===== config.mk =====
export PLATFORM = asap7
export DESIGN_NAME = tx_framer
export DESIGN_NICKNAME = d
export VERILOG_FILES = /design/src/rtl/tx_framer.sv
export SDC_FILE = /design/constraint.sdc
export NUM_CORES = 1
export LEC_CHECK = 0
export BUFFER_PORTS_ARGS = -buffer_cell BUFx2_ASAP7_75t_R
export CAP_MARGIN = 40
export CORE_UTILIZATION = 45
export CORNER = BC
export DETAILED_ROUTE_END_ITERATION = 10
export GPL_TIMING_DRIVEN = 0
export SYNTH_ARGS = -nofsm -noshare
export SYNTH_HDL_FRONTEND = slang
export SYNTH_SLANG_ARGS = --single-unit

===== constraint.sdc =====
# times in ps, capacitances in fF
create_clock -name clk -period 260 [get_ports clk]
set_input_delay 39 -clock clk [delete_from_list [all_inputs] [get_ports clk]]
set_output_delay 39 -clock clk [all_outputs]
set_load 2 [all_outputs]

===== src/rtl/tx_framer.sv =====
// OOK transmit framer: preamble, sync word, payload bytes and optional CRC-8, MSB-first.
// Define TX_FRAMER_CRC_EN to append a CRC-8 (poly 0x07, init 0x00) after the payload.
module tx_framer #(
    parameter int         PAYLOAD_BYTES = 3,
    parameter int         PREAMBLE_BITS = 8,
    parameter logic [7:0] SYNC_WORD     = 8'hA5
) (
    input  logic        clk,
    input  logic        rst,
    input  logic [13:0] bit_period,
    input  logic        start,
    input  logic [7:0]  byte_data,
    input  logic        byte_valid,
    output logic        byte_ready,
    output logic        tx_out,
    output logic        busy,
    output logic        done,
    output logic        underrun
);
    localparam logic [4:0] NBYTES   = 5'(PAYLOAD_BYTES);
    localparam logic [5:0] PRE_LAST = 6'(PREAMBLE_BITS - 1);

    typedef enum logic [2:0] {
        ST_IDLE,
        ST_PREAMBLE,
        ST_SYNC,
        ST_PAYLOAD
`ifdef TX_FRAMER_CRC_EN
        , ST_CRC
`endif
    } state_t;

    state_t      state_q, state_d;
    logic [13:0] period_q, period_d;
    logic [13:0] timer_q, timer_d;
    logic [5:0]  bit_cnt_q, bit_cnt_d;
    logic [4:0]  fetch_cnt_q, fetch_cnt_d;
    logic [4:0]  sent_cnt_q, sent_cnt_d;
    logic [7:0]  hold_q, hold_d;
    logic        hold_full_q, hold_full_d;
    logic [7:0]  shift_q, shift_d;
    logic        tx_out_q, tx_out_d;
    logic        busy_q, busy_d;
    logic        done_q, done_d;
    logic        underrun_q, underrun_d;
    logic        byte_ready_q, byte_ready_d;
`ifdef TX_FRAMER_CRC_EN
    logic [7:0]  crc_q, crc_d;

    function automatic logic [7:0] crc8_byte(input logic [7:0] crc, input logic [7:0] data);
        logic [7:0] c;
        c = crc ^ data;
        for (int i = 0; i < 8; i++) begin
            c = c[7] ? ({c[6:0], 1'b0} ^ 8'h07) : {c[6:0], 1'b0};
        end
        return c;
    endfunction
`endif

    logic accept;
    logic shift_out;
    logic next_byte;
    logic finish;

    always_comb begin
        state_d      = state_q;
        period_d     = period_q;
        timer_d      = timer_q;
        bit_cnt_d    = bit_cnt_q;
        fetch_cnt_d  = fetch_cnt_q;
        sent_cnt_d   = sent_cnt_q;
        hold_d       = hold_q;
        hold_full_d  = hold_full_q;
        shift_d      = shift_q;
        tx_out_d     = tx_out_q;
        busy_d       = busy_q;
        done_d       = 1'b0;
        underrun_d   = 1'b0;
        byte_ready_d = byte_ready_q;
`ifdef TX_FRAMER_CRC_EN
        crc_d        = crc_q;
`endif
        shift_out    = 1'b0;
        next_byte    = 1'b0;
        finish       = 1'b0;

        // byte_ready_q is only ever high while the holding register is empty
        accept = byte_valid & byte_ready_q;
        if (accept) begin
            hold_d      = byte_data;
            hold_full_d = 1'b1;
            fetch_cnt_d = fetch_cnt_q + 5'd1;
        end

        if (state_q == ST_IDLE) begin
            tx_out_d = 1'b0;
            if (start) begin
                state_d    = ST_PREAMBLE;
                period_d   = bit_period;
                timer_d    = bit_period;
                bit_cnt_d  = 6'd0;
                sent_cnt_d = 5'd0;
                tx_out_d   = 1'b1;
                busy_d     = 1'b1;
`ifdef TX_FRAMER_CRC_EN
                crc_d      = 8'h00;
`endif
            end
        end else if (timer_q != 14'd0) begin
            timer_d = timer_q - 14'd1;
        end else begin
            // bit_tick: decide the next bit so it appears on the following cycle
            timer_d   = period_q;
            bit_cnt_d = bit_cnt_q + 6'd1;
            case (state_q)
                ST_PREAMBLE: begin
                    if (bit_cnt_q == PRE_LAST) begin
                        state_d   = ST_SYNC;
                        bit_cnt_d = 6'd0;
                        tx_out_d  = SYNC_WORD[7];
                        shift_d   = {SYNC_WORD[6:0], 1'b0};
                    end else begin
                        tx_out_d = bit_cnt_q[0];
                    end
                end
                ST_SYNC: begin
                    if (bit_cnt_q == 6'd7) next_byte = 1'b1;
                    else                   shift_out = 1'b1;
                end
                ST_PAYLOAD: begin
                    if (bit_cnt_q == 6'd7) begin
                        if (sent_cnt_q == NBYTES) begin
`ifdef TX_FRAMER_CRC_EN
                            state_d   = ST_CRC;
                            bit_cnt_d = 6'd0;
                            tx_out_d  = crc_q[7];
                            shift_d   = {crc_q[6:0], 1'b0};
`else
                            finish = 1'b1;
`endif
                        end else begin
                            next_byte = 1'b1;
                        end
                    end else begin
                        shift_out = 1'b1;
                    end
                end
`ifdef TX_FRAMER_CRC_EN
                ST_CRC: begin
                    if (bit_cnt_q == 6'd7) finish = 1'b1;
                    else                   shift_out = 1'b1;
                end
`endif
                default: ;
            endcase
        end

        if (shift_out) begin
            tx_out_d = shift_q[7];
            shift_d  = {shift_q[6:0], 1'b0};
        end

        if (next_byte) begin
            bit_cnt_d = 6'd0;
            if (hold_full_q) begin
                state_d     = ST_PAYLOAD;
                tx_out_d    = hold_q[7];
                shift_d     = {hold_q[6:0], 1'b0};
                hold_full_d = 1'b0;
                sent_cnt_d  = sent_cnt_q + 5'd1;
`ifdef TX_FRAMER_CRC_EN
                crc_d       = crc8_byte(crc_q, hold_q);
`endif
            end else begin
                // A byte arriving in this very cycle stays for the next frame
                state_d     = ST_IDLE;
                tx_out_d    = 1'b0;
                busy_d      = 1'b0;
                underrun_d  = 1'b1;
                fetch_cnt_d = {4'd0, accept};
            end
        end

        if (finish) begin
            state_d     = ST_IDLE;
            tx_out_d    = 1'b0;
            busy_d      = 1'b0;
            done_d      = 1'b1;
            fetch_cnt_d = {4'd0, accept};
        end

        byte_ready_d = ~hold_full_d & (fetch_cnt_d < NBYTES);
    end

    always_ff @(posedge clk or negedge rst) begin
        if (!rst) begin
            state_q      <= ST_IDLE;
            period_q     <= 14'd0;
            timer_q      <= 14'd0;
            bit_cnt_q    <= 6'd0;
            fetch_cnt_q  <= 5'd0;
            sent_cnt_q   <= 5'd0;
            hold_q       <= 8'h00;
            hold_full_q  <= 1'b0;
            shift_q      <= 8'h00;
            tx_out_q     <= 1'b0;
            busy_q       <= 1'b0;
            done_q       <= 1'b0;
            underrun_q   <= 1'b0;
            byte_ready_q <= 1'b0;
`ifdef TX_FRAMER_CRC_EN
            crc_q        <= 8'h00;
`endif
        end else begin
            state_q      <= state_d;
            period_q     <= period_d;
            timer_q      <= timer_d;
            bit_cnt_q    <= bit_cnt_d;
            fetch_cnt_q  <= fetch_cnt_d;
            sent_cnt_q   <= sent_cnt_d;
            hold_q       <= hold_d;
            hold_full_q  <= hold_full_d;
            shift_q      <= shift_d;
            tx_out_q     <= tx_out_d;
            busy_q       <= busy_d;
            done_q       <= done_d;
            underrun_q   <= underrun_d;
            byte_ready_q <= byte_ready_d;
`ifdef TX_FRAMER_CRC_EN
            crc_q        <= crc_d;
`endif
        end
    end

    assign byte_ready = byte_ready_q;
    assign tx_out     = tx_out_q;
    assign busy       = busy_q;
    assign done       = done_q;
    assign underrun   = underrun_q;

endmodule


==> results by group, run 1 <==
Run status
  – Status: complete, no violations

STA
  – Fin crit share: 96.3%
  – Slew margin rel.: 63.2%
  – Fin Setup TNS: 0 ps
  – Hold slack: 2.66 ps
  – Pins Over Slew Limit: 0
  – Max Fclk: 3990 MHz
  – Final Hold Viols: 0
  – Fin crit period: 250 ps
  – Fin Clk Skew: 3.43 ps
  – Worst-margin pin slew: 118 ps
  – RSZ-0062 raised after global routing: no
  – Final setup vio count: 0

Worst setup path
  – Startpoint Class: flip-flop
  – FF-to-FF End: tx_out
  – Flop2flop setup slack: 10 ps
  – Most Frequent Cell on Critical Path: AND5x2
  – Crit path max fanout: 10
  – Slowest-stage cell, CP: DFFASRHQNx1
  – Crit path required time: 293 ps
  – CP endpoint kind: flip-flop
  – RR Startpoint: timer_q[0]
  – Critical path class: flip-flop to flip-flop
  – Max stage delay on crit path: 56 ps
  – Crit path DAT: 283 ps
  – Worst R2R Path Depth: 7
  – CP Cell Sequence: AND5x2 -> AND5x2 -> BUFx3 -> NAND2x1 -> AO21x1 -> OA22x2 -> OAI22x1

Global routing
  – Vias in the first global route: 3553
  – Total GRT Usage: 8.49%
  – Overflow after GRT: 0
  – Largest net degree at the start of global routing: 39
  – First-pass GRT wire length: 1800 um

Clocking
  – Post-CTS Setup Bufs: 0
  – CTS Hold Bufs: 0
  – Total clock sinks: 68
  – Root Buffer Master: BUFx4
  – H-tree Lvls: 3
  – CTS max path bufs: 2
  – CTS Buf Count: 9
  – Skew-Pair Late Insertion Delay: 47 ps
  – # resized after CTS: 0
  – TritonCTS clock tree: built
  – Reg clk slew, reported paths: 18 ps

Worst hold path
  – Worst Hold End: hold_q[1]
  – Hold depth: 2
  – Min-Delay Path Class: input port to flip-flop
  – Worst Min Path Start: byte_data[1]

Logic synthesis
  – Simple-gate share of the synthesized area: 22.8%
  – Post-synthesis compound-gate area fraction: 23.0%
  – Synth Warn #: 1
  – Largest family of logic cells by synthesized area: compound AO/OA/AOI/OAI gates
  – Synth Register Bits: 68
  – Most common flop cell mapped by yosys: DFFASRHQNx1
  – Cell Area, Synth: 55.2 sq um
  – Synthesized instance count: 375
  – Distinct cells, synth: 39
  – XOR/XNOR Fraction of Synth Area: 2.35%
  – Sequential area share after synthesis: 46.7%
  – Fraction of the mapped netlist area in adder cells: 0%
  – Syn avg cell area: 0.147 sq um
  – Asr flop ratio synth: 100%

Floorplan
  – Row cnt: 40
  – Die height: 13.1 um
  – Die width: 13.1 um
  – Core Footprint: 119 sq um
  – Die ar.: 171 sq um
  – Initial Util: 46.4%
  – Ports: 31

Placement
  – Buffers on Ports: 30
  – Placed inst area: 62.9 sq um
  – Detailed placement HPWL: 788 um
  – GPL Wtd Cong: 0.559

Detailed routing
  – DR DRC count: 0
  – Detail Route Antenna Nets: 0
  – DRT Pass-1 Iters: 3
  – DR vias: 3934
  – DR WL/cell: 1.94 um
  – Total Wirelength: 1100 um
  – Vias per cell: 6.93
  – Starting DRT DRC Count: 120

Cells and area
  – Commonest non-fill, non-tap cells in the layout: 68 x DFFASRHQNx1, 68 x TIEHIx1, 53 x AO21x1, 45 x BUFx2, 35 x INVx1
  – Filler instances: 650
  – Diodes inserted: 0
  – Share of layout cells above drive strength 1: 26.6%
  – Final Cell Area: 64.9 sq um
  – Area Growth Syn to Fin: 17.6%
  – Final net count: 510

Pwr
  – Total Power: 0.000837 W
  – Lkg Pwr: 35.7 nW
  – Worst vdd ir: 5.40 mV
  – PD cells: 12900 nW/um^2

Flow run
  – Maxcap violations: 0
## state kept, by name, summed over array words and instances, names as in the netlist
| register | count |
|---|---|
| bit_cnt_q | 6 |
| done | 1 |
| fetch_cnt_q | 5 |
| timer_q | 14 |
| byte_ready | 1 |
| tx_out | 1 |
| underrun | 1 |
| shift_q | 8 |
| period_q | 14 |
| hold_full_q | 1 |
| state_q | 2 |
| busy | 1 |
| sent_cnt_q | 5 |
| hold_q | 8 |
## worst max-delay path, delay by kind of cell, from the launching register on
family,cells,cell delay (ps)
compound gates,3,52
simple gates,3,98
buf+inv,1,27
flops,1,56
## per-layer routing
layer / track usage (%) / up-vias / wire length [um] / share of wire (%)
M1: - / 1463 / - / -
M2: 20.7 / 2228 / 451 / 41
M3: 15.9 / 214 / 529 / 48
M4: 2.19 / 29 / 90 / 8.2
M5: 3.20 / 0 / 30 / 2.7
M6: 0 / 0 / 0 / 0
M7: 0 / - / 0 / 0
## metrics by stage
| step | setup slack (ps) | std cells | utilization (%) |
|---|---|---|---|
| 3_3_place_gp | 12.1 | 552 | 52.6 |
| 6_report | 9.52 | 568 | 54.5 |
| 5_1_grt | 2.97 | 568 | 54.5 |
| 2_1_floorplan | 29.6 | 442 | - |
| 3_5_place_dp | 13.3 | 553 | 52.9 |
| 4_1_cts | 10.4 | 568 | 54.5 |
## how the worst max path moves through the flow
stage | startpoint | end | cells after the start
after global routing | timer_q[0] | tx_out | 7
after detailed placement | timer_q[0] | tx_out | 7
after floorplan | timer_q[0] | sent_cnt_q[4] | 6
final | timer_q[0] | tx_out | 7
after CTS | timer_q[0] | tx_out | 7
after global placement | timer_q[0] | tx_out | 7
## synthesized netlist by cell type, drive strengths merged, types with 2 or more instances
master	n	area (sq um)
DFFASRHQN	68	25.8
AO21	54	4.74
INV	35	1.53
NOR2	33	2.95
AND2	23	2.07
NAND2	22	1.92
BUF	16	1.25
OA21	16	1.63
AND3	13	1.14
AOI21	13	1.52
OR3	10	0.875
AND5	9	1.57
AND4	7	0.729
OA211	7	0.816
OAI21	5	0.583
OAI22	5	0.729
OR2	5	0.437
XOR2	5	0.802
AO221	4	0.583
AOI22	4	0.583
AO222	3	0.525
AO22	3	0.394
OR5	3	0.350
XNOR2	3	0.496
AO32	2	0.233
OR4	2	0.204
## logic make-up after synthesis
kind of cell           count (synthesis)
buffers and inverters                 51
flip-flops                            68
other                                  1
AO/OA/AOI/OAI                        118
AND/OR/NAND/NOR                      129
XOR/XNOR                               8
## cell type report
class                      instances  area, sq um  share of cell area, %
inverter                          35         1.53                   2.36
sequential                        68         25.8                   39.7
multi-input combinational        255         26.6                   40.9
tap                               80         2.33                   3.60
buffer                            16         1.25                   1.93
clock buffer                      15         1.92                   2.97
tie                               68         2.97                   4.59
timing repair buffer              31         2.51                   3.87
## where the power goes
| part | internal [W] | switching, W |
|---|---|---|
| logic | 0.0000829 | 0.0000658 |
| clock network | 0.000182 | 0.000136 |
| registers | 0.000338 | 0.0000331 |
| total | 0.000602 | 0.000235 |
No activity file was read; power rests on OpenSTA's default activity.
==> run 2, diff against run 1 <==
--- a/config.mk
+++ b/config.mk
@@ -11,6 +11,7 @@
 export CORNER = BC
 export DETAILED_ROUTE_END_ITERATION = 10
 export GPL_TIMING_DRIVEN = 0
+export PLACE_DENSITY_LB_ADDON = 0.05
 export SYNTH_ARGS = -nofsm -noshare
 export SYNTH_HDL_FRONTEND = slang
 export SYNTH_SLANG_ARGS = --single-unit
==> run 2 against run 1 <==
  * Setup slack got worse by 0.81 ps
  * Utilization increased by 0.27 points
  * Final area increased by 0.49%
  * Critical endpoint unchanged
  * Flip-flop and latch count unchanged
  * Largest power group unchanged
==> results by group, run 2 (synthesized netlist as in run 1, its figures left out) <==
Pwr
  – Clock share of power: 37.9% (about the same)
  – Lkg Pwr: 36.1 nW (+0.91%)
  – PD cells: 12900 nW/um^2 (-0.22%)
  – Sequential power share: 44.2% (about the same)
  – Comb pwr share: 17.9% (about the same)
  – Cell-internal power: 0.000604 W (+0.26%)
  – Switching Share: 28.1% (about the same)
  – Worst vdd ir: 5.40 mV (about the same)
  – Net Sw Power: 0.000236 W (+0.32%)

Worst setup path
  – Crit path DAT: 285 ps (+2 ps)
  – Max stage delay on crit path: 55 ps (about the same)
  – CP Cell Sequence: AND5x2 -> AND5x2 -> BUFx3 -> NAND2x1 -> AO21x1 -> OA22x2 -> OAI22x1
  – Worst R2R Path Depth: 7 (unchanged)
  – Flop2flop setup slack: 9 ps (about the same)
  – Crit path required time: 294 ps (about the same)
  – RR Startpoint: timer_q[0]
  – Crit path launch: timer_q[0]
  – Startpoint Class: flip-flop
  – Slowest-stage cell, CP: DFFASRHQNx1
  – Crit path max fanout: 10 (unchanged)
  – Critical path class: flip-flop to flip-flop
  – Most Frequent Cell on Critical Path: AND5x2
  – FF-to-FF End: tx_out
  – CP endpoint kind: flip-flop

Clocking
  – Post-CTS Setup Bufs: 0 (unchanged)
  – # resized after CTS: 0 (unchanged)
  – TritonCTS clock tree: built
  – CTS Hold Bufs: 0 (unchanged)
  – Root Buffer Master: BUFx4
  – Reg clk slew, reported paths: 17 ps (about the same)
  – Skew-Pair Late Insertion Delay: 47 ps (about the same)
  – H-tree Lvls: 3 (unchanged)
  – Total clock sinks: 68 (unchanged)
  – CTS max path bufs: 2 (unchanged)
  – CTS Buf Count: 9 (unchanged)

Cells and area
  – Top Registers: period_q (14), timer_q (14)
  – Diodes inserted: 0 (unchanged)
  – Final net count: 511 (+0.20%)
  – Final Cell Area: 65.2 sq um (+0.49%)
  – Filler instances: 676 (+4.0%)
  – Commonest non-fill, non-tap cells in the layout: 68 x DFFASRHQNx1, 68 x TIEHIx1, 53 x AO21x1, 45 x BUFx2, 35 x INVx1
  – Share of layout cells above drive strength 1: 26.8% (+0.15 points)
  – Area Growth Syn to Fin: 18.2%

Floorplan
  – Row cnt: 40 (unchanged)
  – Ports: 31 (unchanged)
  – Die height: 13.1 um (unchanged)
  – Core Footprint: 119 sq um (unchanged)
  – Initial Util: 46.4% (unchanged)
  – Die ar.: 171 sq um (unchanged)
  – Die width: 13.1 um (unchanged)

Detailed routing
  – Starting DRT DRC Count: 77 (-36%)
  – DRT Pass-1 Iters: 4 (+1)
  – Total Wirelength: 1130 um (+2.0%)
  – DR vias: 3914 (-0.51%)
  – Detail Route Antenna Nets: 0 (unchanged)
  – Vias per cell: 6.88 (-0.68%)
  – DR DRC count: 0 (unchanged)
  – DR WL/cell: 1.98 um (+1.8%)

Placement
  – Detailed placement HPWL: 806 um (+2.3%)
  – Placed inst area: 63.2 sq um (+0.51%)
  – Buffers on Ports: 30 (unchanged)
  – GPL Wtd Cong: 0.570 (+1.8%)
  – Worst Setup Slack post-DPL: 12.1 ps (-1.18 ps)

Global routing
  – Vias in the first global route: 3654 (+2.8%)
  – Overflow after GRT: 0 (unchanged)
  – Largest net degree at the start of global routing: 35 (-10%)
  – Total GRT Usage: 8.67% (+0.18 points)
  – First-pass GRT wire length: 1840 um (+2.5%)

Worst hold path
  – Worst Min Path Start: byte_data[3]
  – Worst Hold End: hold_q[3]
  – Hold depth: 2 (unchanged)
  – Min-Delay Path Class: input port to flip-flop

STA
  – Slew margin rel.: 83.2% (+20 points)
  – RSZ-0062 raised after global routing: no
  – Fin crit period: 251 ps (+0.812 ps)
  – Pins Over Slew Limit: 0 (unchanged)
  – Final Hold Viols: 0 (unchanged)
  – Max Fclk: 3980 MHz (-0.32%)
  – Fin crit share: 96.6% (+0.31 points)
  – Worst-margin pin slew: 53.7 ps (-64.0 ps)
  – Fin Clk Skew: 3.07 ps (-0.362 ps)
  – Fin Setup TNS: 0 ps (unchanged)
  – Final setup vio count: 0 (unchanged)
  – Post-route worst setup slack: 8.71 ps (-0.812 ps)

Flow run
  – Maxcap violations: 0 (unchanged)

Run status
  – Status: complete, no violations
==> run 2: changes by cell type in the layout (fill, tap and decap cells not counted), sizes merged <==
cell / before / now
BUF: 62 / 63
==> run 2: how the worst max path moves through the flow <==
stage	slack [ps]	depth (start not counted)	end
after detailed placement	12	7	tx_out
final	9	7	tx_out
after global routing	2	7	tx_out
after global placement	12	7	tx_out
after CTS	10	7	tx_out
after floorplan	30	6	sent_cnt_q[4]
==> run 2: metrics by stage <==
step           total power (W)  std cells  hold slack (ps)  util [%]
2_1_floorplan         0.000495        442             22.1         -
3_3_place_gp          0.000525        552             39.5      52.6
3_5_place_dp          0.000529        554             39.6      53.2
4_1_cts               0.000844        569             2.41      54.8
5_1_grt               0.000866        569            0.144      54.8
6_report              0.000839        569             3.00      54.8
==> run 2: final cells by class <==
class | instances | area (sq um) | share of cell area [%]
Timing Repair Buffer | 32 | 2.83 | 4.34
Multi-Input combinational cell | 255 | 26.6 | 40.7
Tap cell | 80 | 2.33 | 3.58
Buffer | 16 | 1.25 | 1.92
Sequential cell | 68 | 25.8 | 39.6
Clock buffer | 15 | 1.92 | 2.95
Inverter | 35 | 1.53 | 2.35
Tie cell | 68 | 2.97 | 4.56
==> run 2: per-layer routing <==
layer / routed length (um) / track usage, % / up-vias
M1: - / - / 1465
M2: 452 / 20.8 / 2210
M3: 554 / 17.2 / 207
M4: 93 / 2.31 / 32
M5: 25 / 2.29 / 0
M6: 0 / 0 / 0
M7: 0 / 0 / -
==> run 2: critical path: cells and delay by family, from the launching register on <==
kind / cells / cell delay [ps]
AND/OR/NAND/NOR: 3 / 99
flip-flops: 1 / 55
AO/OA/AOI/OAI: 3 / 52
buffers and inverters: 1 / 27
==> run 2: power groups by stage <==
stage	clock [W]	combinational (W)	sequential [W]
2_1_floorplan	0	0.000121	0.000375
3_3_place_gp	0	0.000146	0.000380
3_5_place_dp	0	0.000150	0.000379
4_1_cts	0.000322	0.000151	0.000371
5_1_grt	0.000334	0.000160	0.000373
6_report	0.000318	0.000151	0.000371
==> run 3, diff against run 2 <==
--- a/config.mk
+++ b/config.mk
@@ -5,11 +5,11 @@
 export SDC_FILE = /design/constraint.sdc
 export NUM_CORES = 1
 export LEC_CHECK = 0
-export BUFFER_PORTS_ARGS = -buffer_cell BUFx2_ASAP7_75t_R
 export CAP_MARGIN = 40
 export CORE_UTILIZATION = 45
 export CORNER = BC
 export DETAILED_ROUTE_END_ITERATION = 10
+export DONT_BUFFER_PORTS = 1
 export GPL_TIMING_DRIVEN = 0
 export PLACE_DENSITY_LB_ADDON = 0.05
 export SYNTH_ARGS = -nofsm -noshare
==> run 3 against run 2 <==
  * Via count is 0.89% higher
  * Flip-flop and latch count did not move
  * Critical path depth did not move
  * Sequential power hardly changed
  * Utilization fell by 0.72 points
  * Critical path type unchanged
  * Critical endpoint unchanged
==> results by group, run 3 (synthesized netlist as in run 1, its figures left out) <==
STA
  – Slew margin rel.: 61.0% (-22 points)
  – Fin crit share: 97.5% (+0.80 points)
  – Post-route worst setup slack: 6.62 ps (-2.09 ps)
  – Fin Clk Skew: 2.64 ps (-0.424 ps)
  – Final setup vio count: 0 (unchanged)
  – Worst-margin pin slew: 125 ps (+71.1 ps)
  – Pins Over Slew Limit: 0 (unchanged)
  – RSZ-0062 raised after global routing: no
  – Final Hold Viols: 0 (unchanged)
  – Fin crit period: 253 ps (+2.09 ps)
  – Fin Setup TNS: 0 ps (unchanged)
  – Max Fclk: 3950 MHz (-0.82%)

Cells and area
  – Seq. cell area: 25.8 sq um (unchanged)
  – Layout Utilization: 54.1% (-0.72 points)
  – Layout Cells excl Fill: 561 (-1.4%)
  – Diodes inserted: 0 (unchanged)
  – Top Registers: period_q (14), timer_q (14)
  – Area Growth Syn to Fin: 16.6%
  – Filler instances: 653 (-3.4%)
  – Area of the multi-input gates: 26.6 sq um (unchanged)
  – Commonest non-fill, non-tap cells in the layout: 68 x DFFASRHQNx1, 68 x TIEHIx1, 53 x AO21x1, 37 x BUFx2, 35 x INVx1
  – Share of layout cells above drive strength 1: 25.6% (-1.2 points)
  – Final net count: 502 (-1.8%)

Pwr
  – Lkg Pwr: 35.3 nW (-2.2%)
  – Total Power: 0.000835 W (-0.55%)
  – Worst vdd ir: 5.38 mV (-0.38%)
  – PD cells: 13000 nW/um^2 (+0.78%)

Clocking
  – Total clock sinks: 68 (unchanged)
  – Skew-Pair Late Insertion Delay: 46 ps (about the same)
  – Reg clk slew, reported paths: 17 ps (about the same)
  – H-tree Lvls: 3 (unchanged)
  – TritonCTS clock tree: built
  – CTS max path bufs: 2 (unchanged)
  – # resized after CTS: 0 (unchanged)
  – CTS Buf Count: 9 (unchanged)
  – Root Buffer Master: BUFx4

Floorplan
  – Die height: 13.1 um (unchanged)
  – Core Footprint: 119 sq um (unchanged)
  – Ports: 31 (unchanged)
  – Die width: 13.1 um (unchanged)
  – Die ar.: 171 sq um (unchanged)
  – Initial Util: 46.4% (unchanged)
  – Row cnt: 40 (unchanged)

Global routing
  – Largest net degree at the start of global routing: 69 (+97%)
  – First-pass GRT wire length: 1780 um (-3.3%)
  – Total GRT Usage: 8.40% (-0.27 points)
  – Overflow after GRT: 0 (unchanged)
  – Vias in the first global route: 3551 (-2.8%)

Worst setup path
  – CP Cell Sequence: AND5x2 -> AND5x2 -> BUFx3 -> NAND2x1 -> AO21x1 -> OA22x2 -> OAI22x1
  – Startpoint Class: flip-flop
  – Crit path buf inv count: 1 (unchanged)
  – Crit path max fanout: 10 (unchanged)
  – Most Frequent Cell on Critical Path: AND5x2
  – Top Family by Delay on Critical Path: simple AND/OR/NAND/NOR gates
  – Crit path required time: 292 ps (-2 ps)
  – Slowest-stage cell, CP: DFFASRHQNx1
  – Max stage delay on crit path: 55 ps (about the same)
  – Crit path DAT: 285 ps (about the same)
  – Critical path class: flip-flop to flip-flop
  – CP endpoint kind: flip-flop

Detailed routing
  – DR vias: 3949 (+0.89%)
  – DRT Pass-1 Iters: 4 (unchanged)
  – Detail Route Antenna Nets: 0 (unchanged)
  – Uppermost layer routed: M5
  – M2 WL: 454 um (+0.44%)
  – Vias per cell: 7.04 (+2.3%)
  – Starting DRT DRC Count: 80 (+3.9%)
  – DR WL/cell: 1.99 um (+0.61%)
  – DR DRC count: 0 (unchanged)
  – M4 wire len: 81 um (-13%)
  – M3 wire length: 549 um (-0.90%)
  – Total Wirelength: 1120 um (-0.80%)

Placement
  – GPL Wtd Cong: 0.568 (-0.25%)
  – Buffers on Ports: 0 (-100%)
  – Post-placement cell count: 522 (-5.8%)
  – Worst Setup Slack post-DPL: 11.7 ps (-0.354 ps)
  – Detailed placement HPWL: 784 um (-2.7%)

Worst hold path
  – Min-Delay Path Class: input port to flip-flop

Flow run
  – Maxcap violations: 0 (unchanged)

Run status
  – Status: complete, no violations
## run 3: cell types whose count changed in the layout (fill, tap and decap cells not counted), sizes merged
| cell | previous run | this run |
|---|---|---|
| BUF | 63 | 53 |
| INV | 35 | 37 |
## run 3: metrics by stage
| stage | hold WS (ps) | cell area (sq um) |
|---|---|---|
| 2_1_floorplan | 22.1 | 58.1 |
| 3_3_place_gp | 23.5 | 60.4 |
| 3_5_place_dp | 23.5 | 60.4 |
| 4_1_cts | 1.83 | 64.0 |
| 5_1_grt | 0.530 | 64.3 |
| 6_report | 3.57 | 64.3 |
## run 3: where the power goes
group	switching [W]	total (W)	internal, W
Combinational	0.0000636	0.000145	0.0000812
Clock	0.000142	0.000319	0.000177
Sequential	0.0000331	0.000371	0.000338
## run 3: cell type report
class / count / share of cell area (%)
buffer: 16 / 1.95
inverter: 35 / 2.38
clock inverter: 2 / 0.249
clock buffer: 14 / 2.81
tap: 80 / 3.63
timing repair buffer: 23 / 2.99
tie: 68 / 4.62
sequential: 68 / 40.1
multi-input combinational: 255 / 41.3
## run 3: worst paths after layout
| kind | slack (ps) | startpoint | endpoint | depth (start not counted) |
|---|---|---|---|---|
| max in group asynchronous | 190 | rst | state_q[1] | 2 |
| max reg2reg | 7 | timer_q[0] | tx_out | 7 |
| max | 7 | timer_q[0] | tx_out | 7 |
| min in group asynchronous | 7 | rst | timer_q[8] | 1 |
| min | 4 | bit_period[5] | timer_q[5] | 3 |
| min reg2reg | 39 | hold_q[0] | shift_q[1] | 1 |
## run 3: worst register-to-register path: cells and delay by family, from the launching register on
family | cells | stage delay [ps]
AOI/OAI and AO/OA | 3 | 53
buffers and inverters | 1 | 28
DFF | 1 | 55
and+or+nand+nor | 3 | 103
## run 3: what timing repair did
action / in CTS / in global routing
hold buffers: 22 / 0
setup buffers: 0 / 0
hold endpoints to repair: 93 / 0
## run 3: routing by layer
layer / vias to the layer above / GRT usage, %
M7: - / 0
M6: 0 / 0
M5: 0 / 2.75
M4: 31 / 2.00
M3: 208 / 16.0
M2: 2262 / 20.6
M1: 1448 / -
